$ cat src/rtl/alu_serial_ctrl.sv
// Bit-serial ALU controller: runs a WIDTH-bit NOR/XOR/add LSB-first through
// an external 1-bit slice, one bit per clock, then pulses done.
module alu_serial_ctrl #(
    parameter int WIDTH = 8,
    parameter int CNT_W = $clog2(WIDTH) + 1
) (
    input  logic             clk,
    input  logic             rst_n,
    input  logic             start,
    input  logic [1:0]       op,
    input  logic [WIDTH-1:0] a,
    input  logic [WIDTH-1:0] b,
    output logic             busy,
    output logic             done,
    output logic [WIDTH-1:0] result,
    output logic             carry_out,
    output logic             alu_a,
    output logic             alu_b,
    output logic             alu_cin,
    output logic [1:0]       alu_op,
    input  logic             alu_s,
    input  logic             alu_cout
);

    typedef enum logic [1:0] {IDLE, RUN, DONE} state_t;

    state_t           state_q, state_d;
    logic [WIDTH-1:0] a_q, a_d, b_q, b_d, result_q, result_d;
    logic [1:0]       op_q, op_d;
    logic [CNT_W-1:0] idx_q, idx_d;
    logic             carry_q, carry_d;
    logic             carry_out_q, carry_out_d;
    logic             busy_q, busy_d;
    logic             done_q, done_d;
    logic [WIDTH-1:0] bit_mask;
    logic             last_bit;
    logic             run;

    assign run      = (state_q == RUN);
    assign bit_mask = WIDTH'(1) << idx_q;
    assign last_bit = (idx_q == CNT_W'(WIDTH - 1));

    always_comb begin
        state_d     = state_q;
        a_d         = a_q;
        b_d         = b_q;
        op_d        = op_q;
        idx_d       = idx_q;
        carry_d     = carry_q;
        result_d    = result_q;
        carry_out_d = carry_out_q;
        case (state_q)
            IDLE: if (start) begin
                state_d = RUN;
                a_d     = a;
                b_d     = b;
                op_d    = op;
                idx_d   = '0;
                carry_d = (op == 2'b11);
            end
            RUN: begin
                result_d = (result_q & ~bit_mask) | (alu_s ? bit_mask : '0);
                carry_d  = alu_cout;
                idx_d    = idx_q + 1'b1;
                if (last_bit) begin
                    state_d     = DONE;
                    // logic ops never report a carry, whatever the slice says
                    carry_out_d = op_q[1] & alu_cout;
                end
            end
            DONE:    state_d = IDLE;
            default: state_d = IDLE;
        endcase
        busy_d = (state_d != IDLE);
        done_d = run && last_bit;
    end

    always_ff @(posedge clk or negedge rst_n) begin
        if (!rst_n) begin
            state_q     <= IDLE;
            a_q         <= '0;
            b_q         <= '0;
            op_q        <= '0;
            idx_q       <= '0;
            carry_q     <= 1'b0;
            result_q    <= '0;
            carry_out_q <= 1'b0;
            busy_q      <= 1'b0;
            done_q      <= 1'b0;
        end else begin
            state_q     <= state_d;
            a_q         <= a_d;
            b_q         <= b_d;
            op_q        <= op_d;
            idx_q       <= idx_d;
            carry_q     <= carry_d;
            result_q    <= result_d;
            carry_out_q <= carry_out_d;
            busy_q      <= busy_d;
            done_q      <= done_d;
        end
    end

    // Slice drive is a pure function of flops, gated to zero outside RUN.
    assign alu_a     = run & |(a_q & bit_mask);
    assign alu_b     = run & |(b_q & bit_mask);
    assign alu_cin   = run & carry_q;
    assign alu_op    = run ? op_q : 2'b00;
    assign busy      = busy_q;
    assign done      = done_q;
    assign result    = result_q;
    assign carry_out = carry_out_q;

endmodule

$ cat config.mk
export PLATFORM = ihp-sg13g2
export DESIGN_NAME = alu_serial_ctrl
export DESIGN_NICKNAME = d
export VERILOG_FILES = /design/src/rtl/alu_serial_ctrl.sv
export SDC_FILE = /design/constraint.sdc
export NUM_CORES = 1
export LEC_CHECK = 0
export BUFFER_PORTS_ARGS = -buffer_cell sg13g2_buf_1
export CORE_UTILIZATION = 43
export DETAILED_ROUTE_END_ITERATION = 10
export GPL_TIMING_DRIVEN = 1
export PLACE_DENSITY = 0.67
export SLEW_MARGIN = 30
export SYNTH_ARGS = -nofsm -noshare
export SYNTH_HDL_FRONTEND = slang
export SYNTH_SLANG_ARGS = --single-unit
export TNS_END_PERCENT = 10
$ cat constraint.sdc
create_clock -name clk -period 0.93 [get_ports clk]
set_input_delay 0.186 -clock clk [delete_from_list [all_inputs] [get_ports clk]]
set_output_delay 0.186 -clock clk [all_outputs]
set_load 0.03 [all_outputs]
Word level (Yosys, flattened, before mapping)
Cells that the tools add are included.
Cells by class
  $add $sub $neg: 1
  equal/unequal tests: 4
  shifts and indexed selects: 1
  muxes and demuxes: 9
  bitwise logic cells: 9
  reduce and logical (&&, ||, !) cells: 9
Operators by type and width (count)
  $and 8x8->8: 3
  $reduce_or 8->1: 2
  $mux 8: 1
  $not 8->8: 1
  $or 8x8->8: 1
  $pmux 4 s2: 1
  $shl 1x4->8 const A: 1
  $mux 2: 3
  $reduce_and 2->1: 3
  $add 4x1->4 const B: 1
  $and 1x1->1: 4
  $eq 4x3->1 const B: 1
  $mux 4: 1
  $pmux 2 s2: 1
  $reduce_bool 2->1: 2
  $eq 2x1->1 const B: 1
  $eq 2x2->1 const B: 1
  $logic_not 2->1: 1
  $ne 2x2->1 const B: 1
  $pmux 1 s2: 1
  $logic_and 1x1->1: 1
  $mux 1: 1
Word-level totals
  flip-flop bits (word level): 36
  input port bits: 23
  output and inout port bits: 16
  word-level logic and storage cells: 43

Longest topological paths before layout
Gate-level depths: netlist (run 1).
  depth in word-level cells: 4
  gate-level depth with buffers: 5
  mapped depth without buffers: 4

Least setup slack after synthesis (run 1)
Ideal clock, no wire load.
  path kind: register to output
  start point: reg idx_q[1]
  end point: out alu_b
  arrival time: 0.846 ns
  required time: 0.744 ns
  slack: -0.102 ns
  stages on the path, launching flop included: 5
  path buffers: 0
  path through: dfrbpq_1 > nor2b_2 > a221oi_1 > a21o_1 > a21oi_1
On the way
  word-level cells in the longest chain between the ends: 4
RTL lines
  start, declared: RTL line 30  | logic [CNT_W-1:0] idx_q, idx_d;
  start signal, assigned: RTL line 95  | idx_q <= idx_d;
  $shl 1x4->8: RTL line 40  | assign bit_mask = WIDTH'(1) << idx_q;
  $and 8x8->8: RTL line 106  | assign alu_b = run & |(b_q & bit_mask);
  $reduce_or 8->1: RTL line 106
  $and 1x1->1: RTL line 106
  end, declared: RTL line 18  | output logic alu_b,
No other way between the ends.

Worst setup path after layout (run 1)
  start point: reg idx_q[0]
  end point: out alu_a
On the way
  word-level cells in the longest chain between the ends: 4
RTL lines
  $shl 1x4->8: RTL line 40
  $and 8x8->8: RTL line 105  | assign alu_a = run & |(a_q & bit_mask);
  $reduce_or 8->1: RTL line 105
  $and 1x1->1: RTL line 105
  end, declared: RTL line 17  | output logic alu_a,
No other way between the ends.

==> impl_metrics.yaml, run 1 <==
routing:
  drc: 0
  ant_nets: 0
  wire_per_inst_um: 24.4
  drtPass1Iterations: 4
  via_per_inst: 5.53
  wirelength_mm: 5.18
  drt_iter0_drc: 40
  via_count: 1172
sta:
  slew_violations: 0
  fmax_mhz: 846
  fin_crit_ns: 1.18
  grt_setup_unrepaired: "yes"
  max_slew_margin: 0.901
  hold_viol: 0
  setup_slack_ns: -0.252
  skew_ns: 0.00491
  period_share: 1.27
  final-setup-viol-count: 6
  drv_fanout: 0
  tightestPinTransition_ns: 0.249
  finalSetupTns_ns: -0.988
clocking:
  cts_root_buf: "buf_4"
  tritoncts: "built"
  cts-htree-levels: 3
  numCtsBuffers: 9
  clockBufferDepth: 2
  insertion_delay_ns: 0.23
  cts_num_sinks: 35
  hold_buffers: 0
  path_clk_slew_ns: 0.04
power_and_ir_drop:
  ir_drop_v: 0.0122
  power_uw: 6390
  leakage_uw: 0.200
  cellPowerDensity_nw_per_um2: 1730
floorplan:
  tapcell.inserted: 0
  dieArea_um2: 13800
  core_um2: 6520
  die_h_um: 117
  die_w_um: 117
  rows: 21
  start_util: 0.448
  design.portCount: 39
placed_design:
  pre_cts_ws_ns: -0.122
  finalWeightedCongestion: 0.477
  io_buffers: 38
  dpl_cell_area_um2: 3420
  hpwlAfterDp_mm: 4.14
global_routing:
  use_metal4: 0
  grt-ovfl-total: 0
  grt_use_metal2: 0.152
  grt_max_degree: 9
  grt_pass1_vias: 1266
  grt_pass1_wl_mm: 8.17
  antenna_found_initial: 0
  busiest_layer: "Metal2"
  gr-usage-metal3: 0.0803
  track_usage: 0.0557
cells_and_area:
  layout-drive-gt1-share: 0.208
  diodes: 0
  nets: 232
  post-route-util: 0.568
  register_area_um2: 1720
  layout_common_cells: "buf_1 (53), dfrbpq_1 (31), mux2_1 (30)"
  multi_input_area_um2: 1130
  layout_commonest_cell: "buf_1"
  nFillCells: 366
  syn_to_final_growth_pct: 26.9
  final_cell_area_um2: 3700
logic_synthesis:
  synth_nets: 153
  yosysTopAreaCell: "dfrbpq_1"
  ys_seq_elements: 35
  ys.warnings.count: 1
  ys_types: 24
  synthCells: 130
  synth_seq_area_share: 0.588
  netlist_top_cells_area: "dfrbpq_1 (59%), mux2_1 (19%), buf_8 (2.4%), nand2_1 (2.2%), and2_1 (2.2%)"
  synth_top_area_frac: 0.588
  synth_area_um2: 2920
  post_synth.cell_area_avg_um2: 22.4
critical_path:
  cp-end-kind: "output pin"
  arrival_ns: 1.00
  critPathKind: "flip-flop to output pin"
  crit_fanout: 5
  crit_path_start_kind: "flip-flop"
  required_ns: 0.74
outcome:
  violations: "negative setup slack"
  status: "complete, but fails checks"
job:
  max-cap-violations: 0
hold_path:
  hold_path_class: "input port to flip-flop"
[metal layers]
layer	up-vias	wire, µm
Metal1	643	-
Metal2	513	2960
Metal3	16	2150
Metal4	0	71
Metal5	-	0
[worst paths after layout]
check / slack, ns / start / endpoint / cells after the start
worst max-delay path: -0.25 / idx_q[0] / alu_a / 6
worst min-delay path: 0.15 / b[1] / b_q[1] / 2
worst max register to register: -0.01 / idx_q[0] / carry_out / 6
worst min register to register: 0.29 / carry_q / carry_q / 2
max in group asynchronous: 0.43 / rst_n / a_q[2] / 3
min in group asynchronous: 0.25 / rst_n / result[7] / 1
[registers in the layout, summed over array words and instances (netlist names), 2 cells and up]
| register | cells |
|---|---|
| b_q | 8 |
| result | 8 |
| op_q | 2 |
| idx_q | 4 |
| a_q | 8 |
[Yosys cell counts]
library cell / count
nand2_2: 1
nor3_1: 1
nand2b_2: 1
mux2_1: 30
o21ai_1: 4
nand2b_1: 3
inv_1: 3
a221oi_1: 1
nor2_1: 6
a21oi_1: 2
nor3_2: 2
nor2b_1: 5
nand2_1: 9
nand4_1: 1
dfrbpq_1: 35
xnor2_1: 1
nor2b_2: 2
buf_8: 3
nand3b_1: 1
a22oi_1: 5
a21o_1: 2
nand3_1: 4
and2_1: 7
buf_2: 1
[cells by family (layout without fill, tap and decap cells)]
group / after synthesis / in the layout / synth area share
buf+inv: 7 / 89 / 0.0330
flops: 35 / 35 / 0.588
xor+xnor: 1 / 1 / 0.00498
simple gates: 43 / 43 / 0.136
mux: 30 / 30 / 0.187
compound gates: 14 / 14 / 0.0510
[cell type report]
type / count / share of cell area
sequential: 35 / 0.465
multi-input combinational: 88 / 0.305
timing repair buffer: 72 / 0.182
clock buffer: 9 / 0.0353
clock inverter: 5 / 0.00736
inverter: 3 / 0.00441
[timing repair]
item | in CTS | in global routing
setup endpoints to repair | 7 | 27
gates resized for setup | 16 | 9
pin swaps | 3 | 3
setup buffers | 3 | 1
endpoints found under the hold margin | 0 | 0
[through the flow]
| stage | std cells | hold slack [ns] |
|---|---|---|
| 6_report | 212 | 0.146 |
| 5_1_grt | 212 | 0.119 |
| 4_1_cts | 211 | 0.136 |
| 3_5_place_dp | 194 | 0.278 |
| 3_3_place_gp | 194 | 0.273 |
| 2_1_floorplan | 130 | 0.262 |
[worst max-delay path: stages, from the launching register on]
cell,delay (ns)
dfrbpq_2,0.21
buf_2,0.09
and2_1,0.10
a22oi_1,0.08
nand4_1,0.10
nor2b_2,0.11
buf_8,0.08
[power breakdown]
group / total [µW] / switching [µW] / internal [µW]
Sequential: 3310 / 271 / 3040
Combinational: 2370 / 1130 / 1240
Clock: 718 / 348 / 370
Total: 6390 / 1750 / 4640
Note: power is estimated with default switching activity, not from simulation.
==> inputs of run 2 (changes only) <==
- CORE_UTILIZATION: 43 -> 45
- PLACE_DENSITY: 0.67 -> 0.7
==> run 2 against run 1 <==
Via count is 1.5% lower. Critical path type unchanged. The flow still finishes with violations (negative setup slack). Wire length is 2.6% lower. Die area is 3.1% lower. Critical path depth stayed put. Register-to-register slack hardly changed. Clock-buffer cell count stayed put. Highest routed layer unchanged. Global-route usage is 0.071 points lower. Combinational power is 2% higher. Clock skew is 0.00089 ns lower. Sequential cell count stayed put.
==> impl_metrics.yaml, run 2 (synthesis gave the netlist of run 1 again) <==
outcome:
  status: "complete, but fails checks"
  violations: "negative setup slack"
floorplan:
  design.portCount: 39
  dieArea_um2: 13300
  rows: 20
  die_h_um: 115
  start_util: 0.481
  tapcell.inserted: 0
  core_um2: 6060
  die_w_um: 115
critical_path:
  reg2reg_from: "idx_q[0]"
  crit_fanout: 5
  cp-end-kind: "output pin"
  worstSetupEndpoint: "alu_b"
  max_stage_delay_ns: 0.20
  required_ns: 0.74
  r2r_cells: 6
  regToRegSetupSlack_ns: 0
  critPathKind: "flip-flop to output pin"
  arrival_ns: 1.01
  crit_path_start_kind: "flip-flop"
  cp-startpoint: "idx_q[0]"
  reg2reg_to: "idx_q[3]"
  slowest_stage: "dfrbpq_2"
  worstPathCellList: "buf_1 > nor2b_2 > a22oi_1 > a21o_1 > a21oi_2 > buf_8"
sta:
  skew_ns: 0.00402
  finalSetupTns_ns: -1.01
  setup_slack_ns: -0.271
  max_slew_margin: 0.898
  timing.hold.ws_ns: 0.143
  final-setup-viol-count: 6
  drv_fanout: 0
  fmax_mhz: 833
  grt_setup_unrepaired: "yes"
  hold_viol: 0
  tightestPinTransition_ns: 0.257
  fin_crit_ns: 1.20
  period_share: 1.29
  slew_violations: 0
cells_and_area:
  diodes: 0
  syn_to_final_growth_pct: 26.4
  finalNonFillerCells: 214
  nets: 234
  layout-drive-gt1-share: 0.224
  layout_common_cells: "buf_1 (52), mux2_1 (30), dfrbpq_1 (30)"
  layout_commonest_cell: "buf_1"
  final_cell_area_um2: 3690
  register_area_um2: 1720
  nFillCells: 302
  multi_input_area_um2: 1130
routing:
  wirelength_mm: 5.04
  ant_nets: 0
  wl_metal3_mm: 2.07
  via_per_inst: 5.39
  via_count: 1154
  drt_iter0_drc: 56
  drc: 0
  drtPass1Iterations: 4
  wire_per_inst_um: 23.6
  metal4WireLength_um: 161
  route.layer.metal2.wl_mm: 2.81
clocking:
  insertion_delay_ns: 0.22
  clockBufferDepth: 2
  cts_root_buf: "buf_4"
  path_clk_slew_ns: 0.04
  tritoncts: "built"
  numCtsBuffers: 9
  hold_buffers: 0
  cts_num_sinks: 35
  cts-htree-levels: 3
global_routing:
  grt-ovfl-total: 0
  grt_pass1_wl_mm: 7.93
  antenna_found_initial: 0
  track_usage: 0.0550
  grt_pass1_vias: 1232
  grt_max_degree: 9
placed_design:
  finalWeightedCongestion: 0.492
  io_buffers: 38
  dpl_cell_area_um2: 3390
  hpwlAfterDp_mm: 4.16
  pre_cts_ws_ns: -0.111
  place_inst: 197
job:
  max-cap-violations: 0
power_and_ir_drop:
  leakage_uw: 0.174
  ir_drop_v: 0.0126
  cellPowerDensity_nw_per_um2: 1750
hold_path:
  hold_path_class: "input port to flip-flop"
## run 2: report_power, final
part | internal [µW] | switching [µW]
Combinational | 1290 | 1120
Sequential | 3040 | 279
Clock | 370 | 337
## run 2: what timing repair did
action / CTS / global route
pin swaps: 3 / 6
resized for setup: 20 / 9
setup buffers: 2 / 1
endpoints found under the setup margin: 11 / 25
## run 2: final cells by class
class,count,area share
multi-input combinational,88,0.306
timing repair buffer,74,0.179
sequential,35,0.468
clock buffer,9,0.0355
clock inverter,5,0.00739
inverter,3,0.00443
## run 2: worst min-delay path by stage
stage / slack, ns / depth (start not counted) / end / from
2_1_floorplan: 0.26 / 2 / carry_q / carry_q
3_3_place_gp: 0.27 / 2 / carry_q / carry_q
3_5_place_dp: 0.29 / 2 / carry_q / carry_q
4_1_cts: 0.13 / 3 / carry_out / alu_cout
5_1_grt: 0.13 / 3 / carry_out / alu_cout
6_report: 0.14 / 3 / carry_out / alu_cout
## run 2: worst max-delay path, delay by kind of cell (launching register included)
kind                   cells  cell delay, ns
AO/OA/AOI/OAI              3            0.32
buffers and inverters      2            0.19
flip-flops                 1            0.20
AND/OR/NAND/NOR            1            0.09
## run 2: per-layer routing
| layer | part of all wire | track usage |
|---|---|---|
| Metal4 | 0.032 | 0.00140 |
| Metal2 | 0.56 | 0.143 |
| Metal3 | 0.41 | 0.0838 |
| Metal5 | 0 | 0 |
## run 2: through the flow
step	util	total power (µW)
5_1_grt	0.608	6790
3_3_place_gp	0.559	5360
4_1_cts	0.601	6430
3_5_place_dp	0.559	5430
2_1_floorplan	-	4780
6_report	0.608	6430
